==> src/rtl/multi_pipe_pkg.sv <==
// Shared constants and helpers for multi_pipe: legal parameter ranges,
// fill-counter width and the default reset image (stage 0 = 1, rest 0).
package multi_pipe_pkg;

    localparam int LN_MIN        = 2;
    localparam int LN_MAX        = 64;
    localparam int W_MIN         = 1;
    localparam int W_MAX         = 64;
    localparam int FILL_MAX_BITS = W_MAX * LN_MAX;

    function automatic int fill_width(input int ln);
        return $clog2(ln + 1);
    endfunction

    // Sized for the largest legal pipe; callers cast down to W*LN.
    function automatic logic [FILL_MAX_BITS-1:0] default_fill();
        return FILL_MAX_BITS'(1);
    endfunction

endpackage

==> src/rtl/multi_pipe_stage.sv <==
// One pipeline stage: W-bit data register plus valid bit, load beats shift.
// Latency 1 edge; holds when neither i_load nor i_en is asserted.
module pipe_stage #(
    parameter int            W    = 1,
    parameter logic [W-1:0]  INIT = '0
) (
    input  logic         i_clk,
    input  logic         i_reset_n,
    input  logic         i_en,
    input  logic         i_load,
    input  logic [W-1:0] i_load_data,
    input  logic [W-1:0] i_shift_data,
    input  logic         i_shift_valid,
    output logic [W-1:0] o_data,
    output logic         o_valid
);

    logic [W-1:0] r_data;
    logic         r_valid;

    always_ff @(posedge i_clk or negedge i_reset_n) begin
        if (!i_reset_n) begin
            r_data  <= INIT;
            r_valid <= 1'b0;
        end else if (i_load) begin
            r_data  <= i_load_data;
            r_valid <= 1'b1;
        end else if (i_en) begin
            r_data  <= i_shift_data;
            r_valid <= i_shift_valid;
        end
    end

    assign o_data  = r_data;
    assign o_valid = r_valid;

endmodule

==> src/rtl/multi_pipe.sv <==
// LN-stage shift pipe with valid bits, parallel load and fill count; LN enabled edges in->out.
// i_ce low holds everything; MULTI_PIPE_TAPS_EN exposes all stage data/valid as o_taps/o_tap_valid.
module multi_pipe
    import multi_pipe_pkg::*;
#(
    parameter int                LN           = 8,
    parameter int                W            = 1,
    parameter logic [W*LN-1:0]   INITIAL_FILL = (W*LN)'(default_fill())
) (
    input  logic                          i_clk,
    input  logic                          i_reset_n,
    input  logic                          i_ce,
    input  logic [W-1:0]                  i_in,
    input  logic                          i_in_valid,
    input  logic                          i_load,
    input  logic [W*LN-1:0]               i_load_data,
    output logic [W-1:0]                  o_data,
    output logic                          o_valid,
    output logic [fill_width(LN)-1:0]     o_fill,
    output logic                          o_full,
    output logic                          o_empty
`ifdef MULTI_PIPE_TAPS_EN
    ,
    output logic [W*LN-1:0]               o_taps,
    output logic [LN-1:0]                 o_tap_valid
`endif
);

    localparam int FW = fill_width(LN);

    if (LN < LN_MIN || LN > LN_MAX || W < W_MIN || W > W_MAX) begin : g_bad_params
        $error("multi_pipe: LN must be 2..64 and W must be 1..64");
    end

    logic [W*LN-1:0] w_stage_data;
    logic [LN-1:0]   w_stage_vld;
    logic [FW-1:0]   r_fill;

    for (genvar k = 0; k < LN; k++) begin : g_stage
        logic [W-1:0] w_next_data;
        logic         w_next_vld;

        // The last stage is fed from the input port; the rest from their upstream neighbour.
        if (k == LN - 1) begin : g_tail
            assign w_next_data = i_in;
            assign w_next_vld  = i_in_valid;
        end else begin : g_body
            assign w_next_data = w_stage_data[W*(k+1) +: W];
            assign w_next_vld  = w_stage_vld[k+1];
        end

        pipe_stage #(
            .W    (W),
            .INIT (INITIAL_FILL[W*k +: W])
        ) u_stage (
            .i_clk         (i_clk),
            .i_reset_n     (i_reset_n),
            .i_en          (i_ce),
            .i_load        (i_load),
            .i_load_data   (i_load_data[W*k +: W]),
            .i_shift_data  (w_next_data),
            .i_shift_valid (w_next_vld),
            .o_data        (w_stage_data[W*k +: W]),
            .o_valid       (w_stage_vld[k])
        );
    end

    // Counter tracks popcount of valid bits incrementally; bounded by construction.
    always_ff @(posedge i_clk or negedge i_reset_n) begin
        if (!i_reset_n) begin
            r_fill <= '0;
        end else if (i_load) begin
            r_fill <= FW'(LN);
        end else if (i_ce) begin
            r_fill <= r_fill + FW'(i_in_valid) - FW'(w_stage_vld[0]);
        end
    end

    assign o_data  = w_stage_data[W-1:0];
    assign o_valid = w_stage_vld[0];
    assign o_fill  = r_fill;
    assign o_full  = (r_fill == FW'(LN));
    assign o_empty = (r_fill == '0);

`ifdef MULTI_PIPE_TAPS_EN
    assign o_taps      = w_stage_data;
    assign o_tap_valid = w_stage_vld;
`endif

endmodule

==> config.mk <==
export PLATFORM = ihp-sg13g2
export DESIGN_NAME = multi_pipe
export DESIGN_NICKNAME = d
export VERILOG_FILES = /design/src/rtl/multi_pipe_pkg.sv /design/src/rtl/multi_pipe_stage.sv /design/src/rtl/multi_pipe.sv
export SDC_FILE = /design/constraint.sdc
export NUM_CORES = 1
export LEC_CHECK = 0
export ABC_CLOCK_PERIOD_IN_PS = 2400
export BUFFER_PORTS_ARGS = -buffer_cell sg13g2_buf_2
export CAP_MARGIN = 5
export CORE_MARGIN = 20
export CORE_UTILIZATION = 40
export DETAILED_ROUTE_END_ITERATION = 8
export GPL_ROUTABILITY_DRIVEN = 0
export PLACE_DENSITY = 0.62
export SLEW_MARGIN = 20
export SYNTH_ARGS = -nofsm -noshare
export SYNTH_HDL_FRONTEND = slang
export SYNTH_SLANG_ARGS = --single-unit
==> constraint.sdc <==
create_clock -name i_clk -period 2.4 [get_ports i_clk]
set_clock_uncertainty 0.2 [all_clocks]
set_input_delay 0.48 -clock i_clk [delete_from_list [all_inputs] [get_ports i_clk]]
set_output_delay 0.48 -clock i_clk [all_outputs]
set_load 0.01 [all_outputs]
==> results.sh, run 1 <==
export IMPL_status="complete, no violations"
export IMPL_synth_warnings=1
export IMPL_timing_fmax_mhz=692
export IMPL_r2r_start="o_fill[0]"
export IMPL_grt_overflow_total=0
export IMPL_rrSetupSlack_ns=1.28
export IMPL_routedWlPerCell_um=22.9
export IMPL_cts_buffer_depth=2
export IMPL_start_util=0.424
export IMPL_hp_class="reg2reg"
export IMPL_seq_area_sq_um=980
export IMPL_cts_resized=0
export IMPL_min_from="g_stage[1].u_stage.o_data"
export IMPL_synth_nets=118
export IMPL_path_max_fanout=7
export IMPL_post_route_util=0.482
export IMPL_grt_pass1_wl_um=5130
export IMPL_p_total_mw=0.648
export IMPL_holdPathStages=2
export IMPL_drcViolationCount=0
export IMPL_slowest_delay_ns=0.26
export IMPL_cts_hold_buf=0
export IMPL_postSynthAreaPerCell_sq_um=17.6
export IMPL_ir_drop_mv=1.83
export IMPL_die_w_um=108
export IMPL_post_route_cells_drive_above_1_share=0.215
export IMPL_antenna_found_initial=0
export IMPL_vias=785
export IMPL_syn_area_sq_um=1830
export IMPL_crit_slowest_cell="dfrbpq_1"
export IMPL_period_minus_slack_ns=1.45
export IMPL_finalHoldViolCount=0
export IMPL_grt_pass1_vias=833
export IMPL_cts_sinks=20
export IMPL_synth_distinct_cells=23
export IMPL_cts_made_buffers=5
export IMPL_clock_latency_ns=0.20
export IMPL_r2r_end="o_fill[3]"
export IMPL_cp_arrival_ns=0.77
export IMPL_tap_cells=0
export IMPL_dpl_hpwl_um=2370
export IMPL_cap_viol_max_count=0
export IMPL_drv_fanout=0
export IMPL_fin_crit_sh=0.602
export IMPL_rsz0062_at_grt="false"
export IMPL_report_final_slew_viol_count=0
export IMPL_multi_input_area_sq_um=767
export IMPL_rows=17
export IMPL_tritoncts="done"
export IMPL_ctsRootBufferMaster="buf_2"
export IMPL_drt_iter0_markers=68
export IMPL_fillers=256
export IMPL_min_to="g_stage[1].u_stage.o_data"
export IMPL_core_area_sq_um=4320
export IMPL_required_ns=1.72
export IMPL_die_y_um=108
export IMPL_critPathLaunchType="flip-flop"
export IMPL_path_cells="nor2_2 > and3_1 > buf_2"
export IMPL_detail_route_vias_per_cell=5.81
export IMPL_tightest_slew_ns=0.222
export IMPL_area_delta_synth_final_pct=13.8
export IMPL_cts_htree_levels=2
export IMPL_power_density_nw_per_um2=311
export IMPL_syn_inst=104
export IMPL_dr_pass1_iters=4
export IMPL_end_kind="primary output"
export IMPL_worstSetupPathType="reg2out"
export IMPL_yosys_register_bits=20
export IMPL_reg2regPathDepth=3
export IMPL_clk_pin_slew_ns=0.06
export IMPL_finalNetCount=151
export IMPL_setup_tns_ns=0
export IMPL_post_cts_setup_buffers=0
export IMPL_ant_nets=0
export IMPL_grt_use_total=0.0423
export IMPL_io_buffers=21
export IMPL_finalWirelength_um=3090
export IMPL_grt_start_max_net_pins=9
export IMPL_yosysSeqAreaShare=0.535
export IMPL_io_pins=22
export IMPL_antenna_cells=0
export IMPL_maxSlewHeadroom=0.911
export IMPL_dieArea_sq_um=11600
export IMPL_power_leakage_nw=150
export IMPL_setup_violations=0
==> cells in the mapped netlist (all sizes together) <==
cell	instances	area share
nor2	5	0.022
nor2b	3	0.017
nand4	2	0.012
o21ai	12	0.059
mux2	10	0.099
and3	1	0.0069
inv	4	0.015
xor2	1	0.0079
nand3	1	0.0050
or2	9	0.045
nand2b	2	0.0099
or3	1	0.0069
dfrbpq	20	0.54
buf	5	0.031
nand2	11	0.044
a21oi	9	0.045
and2	7	0.035
nor4	1	0.0059
==> area by class of cell <==
class,count,area share
Multi-Input combinational cell,75,0.368
Clock buffer,5,0.0218
Timing Repair Buffer,31,0.126
Inverter,4,0.0131
Sequential cell,20,0.470
==> kinds of logic (layout without fill, tap and decap cells) <==
kind of cell           Yosys count  after routing  share of synthesized area
AND/OR/NAND/NOR                 43             43                      0.208
buffers and inverters            9             40                     0.0456
AO/OA/AOI/OAI                   21             21                      0.104
XOR/XNOR                         1              1                    0.00793
flip-flops                      20             20                      0.535
multiplexers                    10             10                     0.0991
==> cell usage in the layout (no fill, tap or decap), types with 3 or more instances in the layout <==
cell type	count
inv_1	3
nor2_1	4
and2_1	7
buf_2	26
dfrbpq_1	20
nand2_1	11
o21ai_1	12
mux2_1	10
or2_1	9
a21oi_1	9
buf_1	10
==> flip-flops by register name, summed over array words and instances (netlist names) <==
name and cells:
g_stage.u_stage.o_valid 8, g_stage.u_stage.o_data 8, o_fill 4
==> per-layer routing <==
| metal | vias up | GRT usage | part of all wire | routed length (um) |
|---|---|---|---|---|
| Metal3 | 8 | 0.0664 | 0.42 | 1290 |
| Metal5 | - | 0 | 0.0019 | 6 |
| Metal1 | 429 | - | - | - |
| Metal2 | 346 | 0.108 | 0.57 | 1770 |
| Metal4 | 2 | 0 | 0.0074 | 23 |
==> worst max path at each step <==
stage,startpoint,to,slack [ns],cells past startpoint
2_1_floorplan,i_in_valid,o_fill[3],1.20,4
3_3_place_gp,i_ce,g_stage[4].u_stage.o_data,0.94,6
3_5_place_dp,i_ce,g_stage[6].u_stage.o_data,0.90,6
4_1_cts,o_fill[0],o_full,0.94,3
5_1_grt,o_fill[0],o_full,0.89,3
6_report,o_fill[0],o_full,0.95,3
==> critical path, delay by kind of cell, from the launching register on <==
family,cells,cell delay [ns]
buffers and inverters,1,0.08
flip-flops,1,0.26
AND/OR/NAND/NOR,2,0.23
==> power by group <==
part / internal, mW / switching, mW / total, mW
sequential: 0.452 / 0.0105 / 0.463
clock: 0.0415 / 0.0691 / 0.111
combinational: 0.0378 / 0.0362 / 0.0740
==> per-stage QoR <==
stage	instance area [sq um]	setup WS, ns	instances	hold WS, ns
2_1_floorplan	1830	1.20	104	0.115
3_3_place_gp	2040	0.938	130	0.127
3_5_place_dp	2040	0.903	130	0.133
4_1_cts	2080	0.942	135	0.149
5_1_grt	2080	0.892	135	0.171
6_report	2080	0.955	135	0.150
(Power assumes the default switching activity.)
==> run 2: changes to the inputs <==
Settings changed: ABC_CLOCK_PERIOD_IN_PS 2400 to 1450.
Clock period 2.4 ns to 1.45 ns, I/O delays scaled along.
==> run 2 against run 1 <==
Clock power grew 61%. Utilization grew 0.17 points. Cell count grew 0.74%. Setup slack lost 0.74 ns. Wire length shrank 6.7%. Sequential share of layout area shrank 0.16 points. Flip-flop and latch count is the same. First-iteration DRC count shrank 46%. Power grew 65%.
==> results.sh, run 2 (same netlist as run 1, synthesis figures left out) <==
export IMPL_detail_route_vias_per_cell=5.43
export IMPL_dr_pass1_iters=4
export IMPL_grt_util_metal3=0.0609
export IMPL_maxSlewHeadroom=0.928
export IMPL_post_route_util=0.484
export IMPL_die_y_um=108
export IMPL_crit_slowest_cell="dfrbpq_1"
export IMPL_drcViolationCount=0
export IMPL_rsz0062_at_grt="false"
export IMPL_place_ws_ns=0.277
export IMPL_cts_hold_buf=0
export IMPL_clock_latency_ns=0.19
export IMPL_drt_iter0_markers=37
export IMPL_grt_use_metal2=0.0978
export IMPL_cap_viol_max_count=0
export IMPL_ctsRootBufferMaster="buf_2"
export IMPL_dieArea_sq_um=11600
export IMPL_required_ns=0.96
export IMPL_timing_fmax_mhz=808
export IMPL_critPathLaunchType="flip-flop"
export IMPL_path_max_fanout=7
export IMPL_io_buffers=21
export IMPL_finalHoldViolCount=0
export IMPL_tritoncts="done"
export IMPL_final_common_cell="buf_2"
export IMPL_grt_overflow_total=0
export IMPL_fillers=265
export IMPL_grt_pass1_vias=794
export IMPL_power_leakage_nw=148
export IMPL_antenna_cells=0
export IMPL_period_minus_slack_ns=1.24
export IMPL_finalWirelength_um=2880
export IMPL_antenna_found_initial=0
export IMPL_grtUsagemetal4=0
export IMPL_setup_violations=0
export IMPL_power_density_nw_per_um2=510
export IMPL_routedWlPerCell_um=21.2
export IMPL_seq_area_sq_um=980
export IMPL_hp_class="in2reg"
export IMPL_cts_made_buffers=5
export IMPL_grt_start_max_net_pins=9
export IMPL_grt_pass1_wl_um=4690
export IMPL_core_area_sq_um=4320
export IMPL_setup_tns_ns=0
export IMPL_area_delta_synth_final_pct=14.2
export IMPL_cts_sinks=20
export IMPL_post_route_cells_drive_above_1_share=0.213
export IMPL_slowest_delay_ns=0.25
export IMPL_end_kind="primary output"
export IMPL_ant_nets=0
export IMPL_rows=17
export IMPL_start_util=0.424
export IMPL_cts_resized=0
export IMPL_fin_crit_sh=0.853
export IMPL_worstSetupPathType="reg2out"
export IMPL_report_final_slew_viol_count=0
export IMPL_busiest_layer="Metal2"
export IMPL_cp_arrival_ns=0.75
export IMPL_grt_use_total=0.0385
export IMPL_multi_input_area_sq_um=767
export IMPL_tightest_slew_ns=0.181
export IMPL_die_w_um=108
export IMPL_worst_slack_ns=0.212
export IMPL_dpl_hpwl_um=2300
export IMPL_tap_cells=0
export IMPL_drv_fanout=0
export IMPL_ir_drop_mv=2.82
export IMPL_cts_htree_levels=2
export IMPL_vias=738
export IMPL_status="complete, no violations"
export IMPL_post_cts_setup_buffers=0
export IMPL_clk_pin_slew_ns=0.06
export IMPL_cts_buffer_depth=2
export IMPL_io_pins=22
export IMPL_mostFrequentLayoutCells="buf_2, dfrbpq_1, o21ai_1"
export IMPL_finalNetCount=152
export IMPL_path_cells="nor2_2 > and3_1 > buf_2"
[run 2: cell types whose count changed in the layout (fill, tap and decap cells not counted), sizes merged]
cell and change:
buf +1
[run 2: worst paths after layout]
| kind | to | slack, ns | start | cells after the start |
|---|---|---|---|---|
| max | o_full | 0.21 | o_fill[0] | 3 |
| min | g_stage[3].u_stage.o_data | 0.06 | i_load_data[3] | 3 |
| max reg2reg | o_fill[3] | 0.38 | g_stage[0].u_stage.o_valid | 4 |
| min reg2reg | g_stage[3].u_stage.o_data | 0.14 | g_stage[3].u_stage.o_data | 2 |
| max in group asynchronous | g_stage[5].u_stage.o_valid | 0.72 | i_reset_n | 2 |
| min in group asynchronous | g_stage[1].u_stage.o_data | 0.08 | i_reset_n | 1 |
[run 2: critical path: cells and delay by family, from the launching register on]
family        cells  cell delay, ns
flops             1            0.25
simple gates      2            0.23
buf+inv           1            0.08
[run 2: power by group]
part	switching [mW]	internal, mW	total [mW]
clock network	0.110	0.0685	0.179
registers	0.0171	0.749	0.766
logic	0.0581	0.0630	0.121
[run 2: metrics by stage]
step                      hold WS [ns]  cell area (sq um)  std cells  total power [mW]
after floorplan                  0.115               1830        104             0.849
after global placement           0.128               2040        131             0.898
after detailed placement         0.131               2040        131             0.901
after CTS                       0.0537               2090        136              1.08
after global routing            0.0455               2090        136              1.12
final                           0.0603               2090        136              1.07
[run 2: layout make-up]
class / instances / share of cell area
clock buffer: 5 / 0.0217
sequential: 20 / 0.469
inverter: 4 / 0.0130
timing repair buffer: 32 / 0.129
multi-input combinational: 75 / 0.367
[run 2: layer usage]
metal   routed length (um)  vias up
Metal1                   -      430
Metal2                1670      300
Metal3                1190        8
Metal4                  19        0
Metal5                   0        -
==> run 3: changes to the inputs <==
Settings changed: ABC_AREA set to 1, CELL_PAD_IN_SITES_DETAIL_PLACEMENT set to 0, CELL_PAD_IN_SITES_GLOBAL_PLACEMENT set to 1, PLACE_DENSITY 0.62 to 0.76.
==> run 3 against run 2 <==
Cell count up 0.74%. Register-to-register slack worse by 0.08 ns. Flip-flop and latch count unchanged. Fmax up 0.38%. Setup slack better by 0.0047 ns. Critical path type unchanged. Largest cell class unchanged. Largest power group unchanged.
==> results.sh, run 3 <==
export IMPL_crit_slowest_cell="dfrbpq_1"
export IMPL_cp_top_family="flip-flops"
export IMPL_cts_buffer_depth=2
export IMPL_final_common_cell="buf_2"
export IMPL_place_ws_ns=0.236
export IMPL_yosys_register_bits=20
export IMPL_path_max_fanout=7
export IMPL_path_cells="nor4_1 > buf_2"
export IMPL_report_final_slew_viol_count=0
export IMPL_clk_pin_slew_ns=0.06
export IMPL_worst_slack_ns=0.217
export IMPL_rsz0062_at_grt="false"
export IMPL_synth_nets=121
export IMPL_drcViolationCount=0
export IMPL_grt_use_total=0.0401
export IMPL_tap_cells=0
export IMPL_syn_area_sq_um=1750
export IMPL_grt_pass1_vias=802
export IMPL_cp_arrival_ns=0.74
export IMPL_cts_sinks=20
export IMPL_io_buffers=21
export IMPL_synth_ff_type="dfrbpq_1"
export IMPL_cts_resized=0
export IMPL_dieArea_sq_um=11300
export IMPL_synth_distinct_cells=18
export IMPL_mostFrequentLayoutCells="buf_2, inv_1, dfrbpq_1"
export IMPL_drv_fanout=0
export IMPL_post_route_cells_drive_above_1_share=0.226
export IMPL_hp_class="in2reg"
export IMPL_power_density_nw_per_um2=634
export IMPL_finalHoldViolCount=0
export IMPL_synth_top_area_cell="dfrbpq_1"
export IMPL_setup_violations=0
export IMPL_cts_htree_levels=2
export IMPL_drt_iter0_markers=54
export IMPL_antenna_found_initial=0
export IMPL_die_w_um=106
export IMPL_cts_hold_buf=0
export IMPL_die_y_um=106
export IMPL_fillers=246
export IMPL_area_delta_synth_final_pct=13.3
export IMPL_antenna_cells=0
export IMPL_maxSlewHeadroom=0.907
export IMPL_end_kind="primary output"
export IMPL_tightest_slew_ns=0.233
export IMPL_vias=762
export IMPL_tritoncts="done"
export IMPL_post_cts_setup_buffers=0
export IMPL_timing_fmax_mhz=811
export IMPL_clock_latency_ns=0.19
export IMPL_postSynthAreaPerCell_sq_um=16.3
export IMPL_finalNetCount=153
export IMPL_routedWlPerCell_um=21.9
export IMPL_dr_pass1_iters=4
export IMPL_syn_inst=107
export IMPL_worstSetupPathType="reg2out"
export IMPL_setup_tns_ns=0
export IMPL_synth_top_area_share=0.560
export IMPL_required_ns=0.96
export IMPL_power_leakage_nw=132
export IMPL_yosysSeqAreaShare=0.560
export IMPL_grt_start_max_net_pins=9
export IMPL_synth_warnings=1
export IMPL_ant_nets=0
export IMPL_critPathLaunchType="flip-flop"
export IMPL_core_area_sq_um=3980
export IMPL_crit_buf_inv=1
export IMPL_synthTopCellsByCount="inv_1, dfrbpq_1, nand2_1"
export IMPL_io_pins=22
export IMPL_ir_drop_mv=4.46
export IMPL_grt_overflow_total=0
export IMPL_fin_cells=137
export IMPL_cap_viol_max_count=0
export IMPL_grt_pass1_wl_um=4710
export IMPL_rows=16
export IMPL_ctsRootBufferMaster="buf_2"
export IMPL_period_minus_slack_ns=1.23
export IMPL_finalWirelength_um=3000
export IMPL_detail_route_vias_per_cell=5.56
export IMPL_place_inst=132
export IMPL_dpl_hpwl_um=2350
export IMPL_cts_made_buffers=5
export IMPL_fin_crit_sh=0.850
export IMPL_yosysMostFrequentCell="inv_1"
export IMPL_start_util=0.440
export IMPL_final_area_sq_um=1980
export IMPL_hold_slack_ns=0.0933
export IMPL_synth_area_top_cells="dfrbpq_1, a22oi_1, nand2_1"
export IMPL_slowest_delay_ns=0.26
export IMPL_status="complete, no violations"
export IMPL_place_area_sq_um=1940
[run 3: changes by cell type in the layout (fill, tap and decap cells not counted), sizes merged, moves of 3 or more]
cell	delta
inv	+19
a22oi	+13
mux2	-10
a21oi	-9
or2	-9
nand2	+8
and2	-7
nand3	+5
buf	-4
xnor2	+4
nor2	-3
o21ai	-3
[run 3: per-stage QoR]
step	util	power [mW]
after floorplan	-	0.991
after global placement	0.487	1.08
after detailed placement	0.487	1.08
after CTS	0.498	1.27
after global routing	0.498	1.31
final	0.498	1.26
[run 3: kinds of logic after synthesis]
group | count (synthesis) | share of synthesized area
xor gates and xnor gates | 5 | 0.0415
AOI/OAI and AO/OA | 22 | 0.127
and+or+nand+nor | 34 | 0.167
buffers and inverters | 26 | 0.104
DFF | 20 | 0.560
[run 3: final timing paths]
| path | startpoint | to | slack [ns] | depth (start not counted) |
|---|---|---|---|---|
| setup / recovery | o_fill[2] | o_full | 0.22 | 2 |
| max in group asynchronous | i_reset_n | g_stage[1].u_stage.o_data | 0.61 | 2 |
| setup reg to reg | o_fill[0] | o_fill[2] | 0.30 | 7 |
| min in group asynchronous | i_reset_n | g_stage[5].u_stage.o_data | 0.14 | 1 |
| hold reg to reg | g_stage[7].u_stage.o_valid | g_stage[6].u_stage.o_valid | 0.10 | 2 |
| hold / removal | i_load_data[5] | g_stage[5].u_stage.o_data | 0.09 | 3 |
[run 3: where the power goes]
part	internal (mW)	switching (mW)
logic	0.118	0.125
registers	0.788	0.0401
clock network	0.0687	0.116
total	0.975	0.281
[run 3: metal layers]
layer / track usage / share of wire / up-vias / wire (um)
Metal5: 0 / 0 / - / 0
Metal4: 0 / 0.0090 / 0 / 27
Metal3: 0.0652 / 0.45 / 6 / 1350
Metal2: 0.0994 / 0.54 / 333 / 1620
Metal1: - / - / 423 / -
[run 3: worst register-to-register path, stage by stage (launching register included)]
cell	delay, ns
dfrbpq_1	0.24
inv_2	0.05
nand2_2	0.06
xnor2_1	0.13
nand2_1	0.07
nand2_1	0.06
xnor2_1	0.11
o21ai_1	0.09
[run 3: final cells by class]
type | instances | area [sq um] | share of cell area
flip-flops and latches | 20 | 980 | 0.495
inverters | 23 | 127 | 0.0641
repair buffers | 28 | 241 | 0.122
clock buffers | 5 | 45.4 | 0.0229
multi-input cells | 61 | 588 | 0.297
